<file path="config.mk">
export PLATFORM = asap7
export DESIGN_NAME = adder_stage
export DESIGN_NICKNAME = d
export VERILOG_FILES = /design/src/rtl/adder_pkg.sv /design/src/rtl/adder.sv /design/src/rtl/op_fifo.sv /design/src/rtl/adder_stage.sv
export SDC_FILE = /design/constraint.sdc
export NUM_CORES = 1
export LEC_CHECK = 0
export BUFFER_PORTS_ARGS = -buffer_cell BUFx3_ASAP7_75t_R
export CAP_MARGIN = 20
export CORE_ASPECT_RATIO = 0.5
export CORE_UTILIZATION = 23
export CORNER = TC
export DETAILED_ROUTE_END_ITERATION = 10
export PLACE_DENSITY = 0.47
export SLEW_MARGIN = 20
export SYNTH_ARGS = -nofsm -noshare
export SYNTH_HDL_FRONTEND = slang
export SYNTH_HIERARCHICAL = 1
export SYNTH_MINIMUM_KEEP_SIZE = 0
export SYNTH_SLANG_ARGS = --single-unit
</file>
<file path="constraint.sdc">
# times in ps, capacitances in fF
create_clock -name clk -period 1000 [get_ports clk]
set_input_delay 150 -clock clk [delete_from_list [all_inputs] [get_ports clk]]
set_output_delay 150 -clock clk [all_outputs]
set_load 0.5 [all_outputs]
</file>
<file path="src/rtl/adder_pkg.sv">
// Shared types for the adder pipeline stage: operand width, FIFO entry,
// adder result and the output-register state.
package adder_pkg;

  localparam int WIDTH = 6;

  typedef logic [WIDTH-1:0] operand_t;

  typedef struct packed {
    operand_t x;
    operand_t y;
  } op_pair_t;

  typedef struct packed {
    operand_t sum;
    logic     ov;
  } result_t;

  typedef enum logic {
    EMPTY,
    FULL
  } out_state_t;

endpackage

</file>
<file path="src/rtl/adder.sv">
// 6-bit combinational Kogge-Stone prefix adder with per-bit ports and carry-out.
module adder (
  input  logic x0,
  input  logic x1,
  input  logic x2,
  input  logic x3,
  input  logic x4,
  input  logic x5,
  input  logic y0,
  input  logic y1,
  input  logic y2,
  input  logic y3,
  input  logic y4,
  input  logic y5,
  output logic s0,
  output logic s1,
  output logic s2,
  output logic s3,
  output logic s4,
  output logic s5,
  output logic ov
);

  logic [5:0] x;
  logic [5:0] y;
  logic [5:0] g0;
  logic [5:0] p0;
  logic [5:0] g1;
  logic [5:2] p1;
  logic [5:0] g2;
  logic [5:4] p2;
  logic [5:0] g3;
  logic [5:0] sum;

  assign x  = {x5, x4, x3, x2, x1, x0};
  assign y  = {y5, y4, y3, y2, y1, y0};
  assign g0 = x & y;
  assign p0 = x ^ y;

  // Each level doubles the span; only the propagate bits a later level reads are kept.
  always_comb begin
    g1 = g0;
    for (int i = 1; i < 6; i++) g1[i] = g0[i] | (p0[i] & g0[i-1]);
    for (int i = 2; i < 6; i++) p1[i] = p0[i] & p0[i-1];
    g2 = g1;
    for (int i = 2; i < 6; i++) g2[i] = g1[i] | (p1[i] & g1[i-2]);
    for (int i = 4; i < 6; i++) p2[i] = p1[i] & p1[i-2];
    g3 = g2;
    for (int i = 4; i < 6; i++) g3[i] = g2[i] | (p2[i] & g2[i-4]);
  end

  assign sum = p0 ^ {g3[4:0], 1'b0};
  assign {s5, s4, s3, s2, s1, s0} = sum;
  assign ov = g3[5];

endmodule

</file>
<file path="src/rtl/op_fifo.sv">
// Operand FIFO for adder_stage: DEPTH entries (power of two), pointers wrap
// naturally, and a separate occupancy count distinguishes full from empty.
module op_fifo
  import adder_pkg::*;
#(
  parameter int DEPTH = 2
) (
  input  logic     clk,
  input  logic     rst,
  input  logic     push,
  input  op_pair_t push_data,
  input  logic     pop,
  output op_pair_t head,
  output logic     empty,
  output logic     full
);

  localparam int PW = (DEPTH > 1) ? $clog2(DEPTH) : 1;
  localparam int CW = $clog2(DEPTH + 1);

  op_pair_t        mem [DEPTH];
  logic [PW-1:0]   wr_ptr;
  logic [PW-1:0]   rd_ptr;
  logic [CW-1:0]   count;

  always_ff @(posedge clk) begin
    if (push) mem[wr_ptr] <= push_data;
  end

  always_ff @(posedge clk or posedge rst) begin
    if (rst) begin
      wr_ptr <= '0;
      rd_ptr <= '0;
      count  <= '0;
    end else begin
      if (push) wr_ptr <= wr_ptr + 1'b1;
      if (pop)  rd_ptr <= rd_ptr + 1'b1;
      case ({push, pop})
        2'b10:   count <= count + 1'b1;
        2'b01:   count <= count - 1'b1;
        default: count <= count;
      endcase
    end
  end

  assign head  = mem[rd_ptr];
  assign empty = (count == '0);
  assign full  = (count == CW'(DEPTH));

endmodule

</file>
<file path="src/rtl/adder_stage.sv">
// Streaming wrapper around the prefix adder: operand FIFO in front, a
// registered result with valid/ready behind it, plus overflow status.
module adder_stage
  import adder_pkg::*;
#(
  parameter int DEPTH = 2,
  parameter int CNT_W = 8
) (
  input  logic             clk,
  input  logic             rst,
  input  logic             in_valid,
  output logic             in_ready,
  input  logic [5:0]       in_x,
  input  logic [5:0]       in_y,
  output logic             out_valid,
  input  logic             out_ready,
  output logic [5:0]       out_sum,
  output logic             out_ov,
  output logic             ov_sticky,
  output logic [CNT_W-1:0] ov_count,
  input  logic             stat_clr
);

  op_pair_t   head;
  op_pair_t   push_data;
  result_t    res;
  out_state_t state;
  logic       fifo_empty;
  logic       fifo_full;
  logic       push;
  logic       load;

  assign in_ready  = !fifo_full;
  assign push      = in_valid && in_ready;
  assign push_data = '{x: in_x, y: in_y};
  assign load      = !fifo_empty && (state == EMPTY || out_ready);
  assign out_valid = (state == FULL);

  op_fifo #(.DEPTH(DEPTH)) u_fifo (
    .clk       (clk),
    .rst       (rst),
    .push      (push),
    .push_data (push_data),
    .pop       (load),
    .head      (head),
    .empty     (fifo_empty),
    .full      (fifo_full)
  );

  adder u_adder (
    .x0 (head.x[0]), .x1 (head.x[1]), .x2 (head.x[2]),
    .x3 (head.x[3]), .x4 (head.x[4]), .x5 (head.x[5]),
    .y0 (head.y[0]), .y1 (head.y[1]), .y2 (head.y[2]),
    .y3 (head.y[3]), .y4 (head.y[4]), .y5 (head.y[5]),
    .s0 (res.sum[0]), .s1 (res.sum[1]), .s2 (res.sum[2]),
    .s3 (res.sum[3]), .s4 (res.sum[4]), .s5 (res.sum[5]),
    .ov (res.ov)
  );

  always_ff @(posedge clk or posedge rst) begin
    if (rst) begin
      state   <= EMPTY;
      out_sum <= '0;
      out_ov  <= 1'b0;
    end else if (load) begin
      state   <= FULL;
      out_sum <= res.sum;
      out_ov  <= res.ov;
    end else if (state == FULL && out_ready) begin
      state <= EMPTY;
    end
  end

  // A clear coinciding with an overflow load still records that one overflow.
  always_ff @(posedge clk or posedge rst) begin
    if (rst) begin
      ov_sticky <= 1'b0;
      ov_count  <= '0;
    end else if (stat_clr) begin
      ov_sticky <= load && res.ov;
      ov_count  <= CNT_W'(load && res.ov);
    end else if (load && res.ov) begin
      ov_sticky <= 1'b1;
      if (ov_count != '1) ov_count <= ov_count + 1'b1;
    end
  end

endmodule

</file>
==> flow_metrics.py, run 1 <==
metrics = {
    "grt": {
        "grt_pass1_wl_mm": 1.10,
        "grt_max_degree": 26,
        "globalRoutem4Util_pct": 1.43,
        "grt_util_m3_pct": 6.84,
        "grt_pass1_vias": 2241,
        "grt_use_total_pct": 3.96,
        "gr-total-overflow": 0,
        "grt_use_m2_pct": 9.66,
        "grt-busiest-layer": "M2",
    },
    "worst_setup_path": {
        "start_kind": "register",
        "crit_fanout": 25,
        "max_stage_delay_ps": 139,
        "slowest_stage": "DFFASRHQNx1",
        "crit_top_cell": "INVx1",
        "critPathArrivalTime_ps": 540,
        "path_buf_inv": 2,
        "cp.required_ps": 1042,
        "crit_chain": "NAND2x1 -> OA21x2 -> AND2x2 -> FAx1 -> INVx1 -> AO221x1 -> AO222x2 -> AND2x4 -> INVx1 -> OR3x1 -> OR4x1 -> AOI21x1",
        "path_class": "reg -> reg",
        "cp_top_family": "simple AND/OR/NAND/NOR gates",
        "crit_path_end_kind": "register",
    },
    "clock_network": {
        "h-tree-depth": 2,
        "cts_setup_buffers": 0,
        "cts-root-buf": "BUFx4",
        "clock_path_buffers": 2,
        "holdBufCountCts": 0,
        "cts_tree": "built",
        "numCtsBuffers": 5,
        "ctsResizeCount": 0,
        "clock_latency_ps": 59,
        "clock-sinks": 45,
        "path_clk_slew_ps": 28,
    },
    "floorplan": {
        "core_sq_um": 153,
        "fp.dieH_um": 10.9,
        "start_util_pct": 23.9,
        "die_width_um": 19.8,
        "die_area_sq_um": 217,
        "io_pins": 35,
        "rows": 32,
    },
    "synth": {
        "synthTopCellsByArea": "DFFASRHQNx1 (22%), DFFHQNx1 (19%), OA21x2 (5.0%), INVx1 (4.8%), AO21x1 (4.5%)",
        "synth_seq_cells": 45,
        "netlist_area_sq_um": 36.6,
        "ys.flop_type": "DFFHQNx1",
        "ys_types": 39,
        "yosys.area.top_type": "DFFASRHQNx1",
        "syn_avg_cell_area_sq_um": 0.134,
        "synthMostInstantiatedCell": "INVx1",
        "async_flop_share_pct": 46.7,
        "ys_seq_area_share_pct": 40.8,
        "synth_cells": 274,
        "synth_commonest_cells": "INVx1 (40), DFFHQNx1 (24), DFFASRHQNx1 (21), AO21x1 (19), OA21x2 (18)",
        "netlist.area_leader.share_pct": 21.7,
        "yosysWarnings": 34,
    },
    "drt": {
        "routed_via_density": 6.33,
        "drt_drc_violations_left": 0,
        "ant_nets": 0,
        "drt_iter0_markers": 64,
        "vias": 2450,
        "routed_wl_um": 680,
        "wl_per_cell_um": 1.76,
        "first_pass_iters": 3,
    },
    "outcome": {
        "status": "completed",
    },
    "power_and_ir_drop": {
        "power.density_mw_per_mm2": 8890,
        "total_power_uw": 373,
        "leakagePower_nw": 31.2,
        "irDropWorstVdd_uv": 1760,
    },
    "placement": {
        "placed_cells": 379,
        "dp_hpwl_um": 502,
        "io_buffers": 34,
        "gp_congestion": 0.524,
        "placed_area_sq_um": 40.8,
    },
    "timing": {
        "worst_pin_slew_ps": 213,
        "maxSlewHeadroom_pct": 33.4,
        "max_freq_mhz": 2000,
        "setup_violations": 0,
        "final.setup.tns_ps": 0,
        "skew_ps": 4.42,
        "finalCritPeriodShare_pct": 49.9,
        "finalHoldViolations": 0,
        "drv_slew": 0,
        "holdWs_ps": 59.6,
        "rsz0062_at_grt": "no",
        "fin_crit_ps": 499,
    },
    "finish": {
        "finalNonFillerCells": 387,
        "fin_area_sq_um": 41.9,
        "syn2layout_area_growth_pct": 14.5,
        "finalNetCount": 340,
        "drive_above_1_share_pct": 33.1,
        "fillers": 694,
        "num_antenna_cells": 0,
    },
    "hold_path": {
        "hp-class": "reg -> reg",
    },
    "job": {
        "max-cap-violations": 0,
    },
}
-- path summary, 6_finish.rpt --
kind	start	to	slack (ps)	depth (start not counted)
max	u_fifo/rd_ptr$_DFFE_PP0P_	ov_count[7]$_DFFE_PP0P_	501	12
min	out_ov$_DFFE_PP0P_	out_ov$_DFFE_PP0P_	60	1
max reg2reg	u_fifo/rd_ptr$_DFFE_PP0P_	ov_count[7]$_DFFE_PP0P_	501	12
min reg2reg	out_ov$_DFFE_PP0P_	out_ov$_DFFE_PP0P_	60	1
max in group asynchronous	rst	ov_count[2]$_DFFE_PP0P_	844	2
min in group asynchronous	rst	u_fifo/wr_ptr$_DFFE_PP0P_	91	2
-- cell usage in the layout (no fill, tap or decap), types with 4 or more instances in the layout --
master and n:
OA21x2 18, AO21x2 9, OR2x2 6, AND2x2 7, INVx1 40, AOI21x1 4, DFFHQNx1 24, NOR2x1 14
AND3x1 17, OAI21x1 9, BUFx3 34, OR3x1 12, DFFASRHQNx1 21, OR4x1 8, OA211x2 4, TIEHIx1 21
XNOR2x2 8, NAND2x1 17, OR5x1 5, AO21x1 19, BUFx4 5
-- cell type report --
class | count | area (sq um) | share of cell area (%)
inverters | 42 | 1.98 | 4.73
well taps | 64 | 1.87 | 4.45
repair buffers | 34 | 2.97 | 7.10
tie cells | 21 | 0.919 | 2.19
clock buffers | 8 | 1.14 | 2.71
flip-flops and latches | 45 | 15.0 | 35.7
multi-input cells | 173 | 18.1 | 43.1
-- per-layer routing --
metal	wire length, um	vias to the layer above
M1	-	986
M2	320	1343
M3	292	89
M4	37	32
M5	30	0
M6	0	0
M7	0	-
-- report_power, final --
part	switching [mW]	total (mW)	internal (mW)	leakage [nW]
clock	0.0181	0.0399	0.0218	1.52
sequential	0.0193	0.109	0.0898	9.03
combinational	0.0990	0.224	0.125	20.6
total	0.136	0.373	0.236	31.2
-- cell families (layout without fill, tap and decap cells) --
group / count (synthesis) / in the layout / share of synthesized area (%)
AND/OR/NAND/NOR: 91 / 91 / 23.0
buffers and inverters: 54 / 84 / 9.55
flip-flops: 45 / 45 / 40.8
AO/OA/AOI/OAI: 69 / 69 / 20.6
XOR/XNOR: 11 / 11 / 4.86
adder cells (fa/ha/maj): 2 / 2 / 0.916
other: 2 / 21 / 0.239
-- worst reg2reg max path: cells and delay by family (launching register included) --
kind                     cells  stage delay (ps)
AND/OR/NAND/NOR              5              188
adder cells (fa/ha/maj)      1               16
AO/OA/AOI/OAI                4              106
flip-flops                   1              139
buffers and inverters        2               33
-- registers in the layout, indices dropped and copies added, names as in the netlist --
| signal | count |
|---|---|
| out_valid | 1 |
| ov_count | 8 |
| u_fifo/rd_ptr | 1 |
| out_ov | 1 |
| u_fifo/count | 2 |
| ov_sticky | 1 |
| out_sum | 6 |
| u_fifo/wr_ptr | 1 |
| u_fifo/mem | 24 |
-- stage by stage --
stage          setup WS (ps)  utilization, %
4_1_cts                  500            27.3
3_3_place_gp             508            26.6
3_5_place_dp             502            26.6
5_1_grt                  480            27.3
2_1_floorplan            575               -
6_report                 501            27.3
(Power assumes the default switching activity.)
==> run 2, diff against run 1 <==
Clock period 1000 ps to 500 ps, I/O delays scaled along.
==> run 2 against run 1 <==
Sequential share of layout area down 0.087 points. Register-to-register slack worse by 440 ps. Routed wire length fell by 0.44%. First-iteration DRC count increased by 23%. Fmax up 13%. Highest routed layer unchanged. Largest power group unchanged. Clock skew is 0.15 ps higher. Worst hold slack got worse by 43 ps. Largest cell class unchanged.
==> flow_metrics.py, run 2 (synthesized netlist as in run 1, its figures left out) <==
metrics = {
    "finish": {
        "fin_util_pct": 27.4,
        "finalNetCount": 342,
        "final_cell_mix": "INVx1 (41), BUFx3 (36), DFFHQNx1 (24)",
        "final_common_cell": "INVx1",
        "largest_reg_flops": 24,
        "reg_top3": "u_fifo/mem: 24 flops, ov_count: 8 flops, out_sum: 6 flops",
        "finalNonFillerCells": 389,
        "num_antenna_cells": 0,
        "drive_above_1_share_pct": 33.2,
        "largest-register": "u_fifo/mem",
        "syn2layout_area_growth_pct": 14.7,
    },
    "outcome": {
        "status": "completed",
    },
    "clock_network": {
        "h-tree-depth": 2,
        "clock_latency_ps": 58,
        "cts-root-buf": "BUFx4",
        "cts_setup_buffers": 0,
        "holdBufCountCts": 0,
        "cts_tree": "built",
        "clock-sinks": 45,
        "clock_path_buffers": 2,
        "ctsResizeCount": 0,
        "path_clk_slew_ps": 27,
        "numCtsBuffers": 5,
    },
    "power_and_ir_drop": {
        "total_power_uw": 745,
        "irDropWorstVdd_uv": 3300,
        "power.density_mw_per_mm2": 17700,
        "p_comb_share_pct": 61.3,
        "p_int_uw": 471,
        "clkPwrFrac_pct": 10.2,
        "seqPwrFrac_pct": 28.4,
        "switching_share_pct": 36.8,
        "power.switching_uw": 274,
        "leakagePower_nw": 31.3,
    },
    "timing": {
        "rsz0062_at_grt": "no",
        "maxSlewHeadroom_pct": 53.0,
        "holdWs_ps": 16.3,
        "final.setup.tns_ps": 0,
        "max_freq_mhz": 2270,
        "worst_pin_slew_ps": 151,
        "skew_ps": 4.56,
        "finalCritPeriodShare_pct": 88.0,
        "setup_violations": 0,
        "fin_crit_ps": 440,
        "finalHoldViolations": 0,
        "drv_slew": 0,
    },
    "worst_setup_path": {
        "crit_top_cell": "INVx1",
        "slowest_stage": "DFFASRHQNx1",
        "rr_worst_depth": 11,
        "crit_path_end_kind": "register",
        "critPathLaunch": "u_fifo/rd_ptr$_DFFE_PP0P_",
        "start_kind": "register",
        "max_stage_delay_ps": 98,
        "crit_fanout": 11,
        "cp.required_ps": 542,
        "crit_chain": "OA21x2 -> AND2x2 -> FAx1 -> INVx1 -> AO221x1 -> AO222x2 -> AND2x4 -> INVx1 -> OR3x1 -> OR5x1 -> AND3x2",
        "path_class": "reg -> reg",
        "critPathArrivalTime_ps": 483,
        "r2r_start": "u_fifo/rd_ptr$_DFFE_PP0P_",
    },
    "grt": {
        "grt_use_total_pct": 3.93,
        "grt_pass1_wl_mm": 1.10,
        "grt_pass1_vias": 2252,
        "gr-total-overflow": 0,
        "grt_max_degree": 25,
    },
    "drt": {
        "wl_m2_um": 322,
        "ant_nets": 0,
        "wl_m3_um": 286,
        "routed_wl_um": 677,
        "wl_per_cell_um": 1.74,
        "drt_drc_violations_left": 0,
        "m4WireLength_um": 37,
        "first_pass_iters": 3,
        "routed_via_density": 6.25,
        "vias": 2430,
        "drt_iter0_markers": 79,
    },
    "floorplan": {
        "io_pins": 35,
        "core_sq_um": 153,
        "fp.dieH_um": 10.9,
        "start_util_pct": 23.9,
        "die_area_sq_um": 217,
        "die_width_um": 19.8,
        "rows": 32,
    },
    "placement": {
        "placed_cells": 381,
        "dp_hpwl_um": 508,
        "gp_congestion": 0.520,
        "io_buffers": 34,
    },
    "hold_path": {
        "hp-class": "in -> async",
    },
    "job": {
        "max-cap-violations": 0,
    },
}
run 2: cell count changes in the layout (fill, tap and decap cells not counted), sizes merged:
cell  delta
BUF      +1
INV      +1
run 2: final cells by class:
cell class	instances	area, sq um
repair buffers	36	3.15
clock inverters	1	0.0437
clock buffers	7	1.02
inverters	42	1.98
tie cells	21	0.919
flip-flops and latches	45	15.0
fillers	731	111
well taps	64	1.87
multi-input cells	173	18.1
run 2: metal layers:
layer  up-vias  global-route usage [%]  share of wire, %
M1         989                       -                 -
M2        1314                    9.84                48
M3          97                    6.56                42
M4          30                    1.42               5.5
M5           0                    1.61               4.4
M6           0                       0                 0
M7           -                       0                 0
run 2: metrics by stage:
step / setup slack [ps] / cell area [sq um]
finish: 59.9 / 42.0
global placement: 67.9 / 41.0
floorplan: 74.9 / 37.5
detailed placement: 63.7 / 41.0
CTS: 60.9 / 42.0
global route: 45.1 / 42.0
run 2: worst max-delay path: cells and delay by family, from the launching register on:
| kind | cells | cell delay [ps] |
|---|---|---|
| flops | 1 | 98 |
| simple gates | 5 | 145 |
| compound gates | 3 | 123 |
| buf+inv | 2 | 36 |
| fa+ha+maj | 1 | 20 |
run 2: worst paths after layout:
check / slack, ps / endpoint
min in group clk: 29 / ov_count[7]$_DFFE_PP0P_
worst max register to register: 60 / ov_count[6]$_DFFE_PP0P_
worst min register to register: 58 / out_ov$_DFFE_PP0P_
worst max-delay path: 60 / ov_count[6]$_DFFE_PP0P_
max in group asynchronous: 421 / out_sum[2]$_DFFE_PP0P_
worst min-delay path: 16 / u_fifo/count[1]$_DFFE_PP0P_
run 2: power by group through the flow:
stage	clock (mW)	sequential [mW]	combinational, mW
floorplan	0	0.210	0.424
global placement	0	0.217	0.458
detailed placement	0	0.217	0.460
CTS	0.0779	0.212	0.460
global route	0.0813	0.215	0.483
finish	0.0763	0.212	0.457
==> run 3, diff against run 2 <==
Settings changed: CTS_CLUSTER_SIZE from default to 14.
Clock period 500 ps to 475 ps, I/O delays scaled along.
==> run 3 against run 2 <==
Clock skew is 0.55 ps higher. Non-clock buffer count stayed put. Sequential share of layout area is 0.22 points higher. Sequential power is 5% higher. Die area stayed put. Clock power is 15% lower. First-iteration DRC count stayed put. Routed wire length is 0.15% higher. Sequential cell count stayed put. Register-to-register slack worse by 25 ps. Largest cell class unchanged. Cell count stayed put.
==> flow_metrics.py, run 3 (synthesized netlist as in run 1, its figures left out) <==
metrics = {
    "power_and_ir_drop": {
        "p_int_uw": 479,
        "seqPwrFrac_pct": 29.0,
        "irDropWorstVdd_uv": 4180,
        "total_power_uw": 769,
        "power.switching_uw": 290,
        "power.density_mw_per_mm2": 18400,
        "switching_share_pct": 37.8,
        "leakagePower_nw": 30.8,
        "clkPwrFrac_pct": 8.4,
        "p_comb_share_pct": 62.6,
    },
    "worst_setup_path": {
        "start_kind": "register",
        "ff2ff_setup_slack_ps": 35,
        "r2r_start": "u_fifo/rd_ptr$_DFFE_PP0P_",
        "cp.required_ps": 518,
        "rr_worst_depth": 11,
        "critPathLaunch": "u_fifo/rd_ptr$_DFFE_PP0P_",
        "path_class": "reg -> reg",
        "crit_path_end": "ov_count[6]$_DFFE_PP0P_",
        "r2r_end": "ov_count[6]$_DFFE_PP0P_",
        "crit_fanout": 11,
        "critPathArrivalTime_ps": 483,
        "crit_path_end_kind": "register",
    },
    "clock_network": {
        "clock_path_buffers": 2,
        "cts_tree": "built",
        "ctsResizeCount": 0,
        "h-tree-depth": 2,
        "numCtsBuffers": 5,
        "clock_latency_ps": 59,
        "cts-root-buf": "BUFx4",
        "holdBufCountCts": 0,
        "path_clk_slew_ps": 28,
        "cts_setup_buffers": 0,
        "clock-sinks": 45,
    },
    "job": {
        "max-cap-violations": 0,
    },
    "finish": {
        "finalNetCount": 342,
        "fillers": 723,
        "drive_above_1_share_pct": 33.5,
        "syn2layout_area_growth_pct": 14.0,
        "final_cell_mix": "INVx1 (40), BUFx3 (36), DFFHQNx1 (24)",
        "final_common_cell": "INVx1",
        "largest-register": "u_fifo/mem",
        "register_area_sq_um": 15.0,
        "multi_input_area_sq_um": 18.1,
        "num_antenna_cells": 0,
        "largest_reg_flops": 24,
        "reg_top3": "u_fifo/mem: 24 flops, ov_count: 8 flops, out_sum: 6 flops",
    },
    "grt": {
        "grt_pass1_wl_mm": 1.11,
        "grt_max_degree": 25,
        "gr-total-overflow": 0,
        "grt_use_total_pct": 3.96,
        "grt_pass1_vias": 2307,
    },
    "floorplan": {
        "start_util_pct": 23.9,
        "core_sq_um": 153,
        "rows": 32,
        "die_area_sq_um": 217,
        "die_width_um": 19.8,
        "io_pins": 35,
        "fp.dieH_um": 10.9,
    },
    "drt": {
        "first_pass_iters": 3,
        "vias": 2427,
        "routed_wl_um": 678,
        "routed_via_density": 6.24,
        "drt_iter0_markers": 79,
        "ant_nets": 0,
        "wl_per_cell_um": 1.74,
        "drt_drc_violations_left": 0,
    },
    "timing": {
        "final.setup.tns_ps": 0,
        "finalCritPeriodShare_pct": 92.6,
        "finalHoldViolations": 0,
        "worst_pin_slew_ps": 154,
        "skew_ps": 5.11,
        "rsz0062_at_grt": "no",
        "setup_violations": 0,
        "maxSlewHeadroom_pct": 51.8,
        "drv_slew": 0,
        "layout_setup_ws_ps": 35.1,
        "fin_crit_ps": 440,
        "max_freq_mhz": 2270,
    },
    "outcome": {
        "status": "completed",
    },
    "placement": {
        "io_buffers": 34,
        "dp_hpwl_um": 513,
        "gp_congestion": 0.520,
        "place_ws_ps": 38.3,
    },
    "hold_path": {
        "hp-class": "in -> async",
    },
}
-- run 3: cell count changes in the layout (fill, tap and decap cells not counted) --
cell,change
INVx5,+1
BUFx4f,+1
BUFx24,-1
INVx3,+1
BUFx2,-1
INVx1,-1
-- run 3: power by group through the flow --
stage	sequential, mW	combinational, mW	clock [mW]
6_report	0.223	0.481	0.0647
5_1_grt	0.227	0.510	0.0700
4_1_cts	0.224	0.485	0.0668
3_5_place_dp	0.228	0.484	0
3_3_place_gp	0.229	0.483	0
2_1_floorplan	0.221	0.446	0
-- run 3: cell type report --
type / instances / area share (%)
clock buffers: 6 / 1.50
flip-flops and latches: 45 / 35.8
inverters: 42 / 4.75
well taps: 64 / 4.47
clock inverters: 2 / 0.419
tie cells: 21 / 2.20
repair buffers: 36 / 7.54
multi-input cells: 173 / 43.3
-- run 3: layer usage --
layer / routed length, um / vias up / GRT usage [%]
M5: 29 / 0 / 1.55
M4: 38 / 28 / 1.38
M1: - / 990 / -
M7: 0 / - / 0
M3: 293 / 89 / 6.80
M6: 0 / 0 / 0
M2: 315 / 1320 / 9.79
-- run 3: worst min path at each step --
stage                             endpoint  cells past startpoint  slack (ps)                from
2_1_floorplan           out_ov$_DFFE_PP0P_                      1          55  out_ov$_DFFE_PP0P_
3_3_place_gp            out_ov$_DFFE_PP0P_                      1          60  out_ov$_DFFE_PP0P_
3_5_place_dp            out_ov$_DFFE_PP0P_                      1          58  out_ov$_DFFE_PP0P_
4_1_cts        u_fifo/count[1]$_DFFE_PP0P_                      2          11                 rst
5_1_grt        u_fifo/count[1]$_DFFE_PP0P_                      2          11                 rst
6_report       u_fifo/count[1]$_DFFE_PP0P_                      2          12                 rst
-- run 3: worst max-delay path, cell delays in order (launching register included) --
cell         delay, ps
DFFASRHQNx1         99
OA21x2              40
AND2x2              24
FAx1                20
INVx1               17
AO221x1             38
AO222x2             45
AND2x4              22
INVx1               18
OR3x1               39
OR5x1               33
AND3x2              27
-- run 3: per-stage QoR --
stage	cell area (sq um)	util, %	hold WS (ps)	instances
5_1_grt	41.8	27.2	10.8	389
4_1_cts	41.8	27.2	10.5	389
3_5_place_dp	41.0	26.7	57.5	381
6_report	41.8	27.2	11.8	389
2_1_floorplan	37.5	-	55.2	293
3_3_place_gp	41.0	26.7	60.2	381
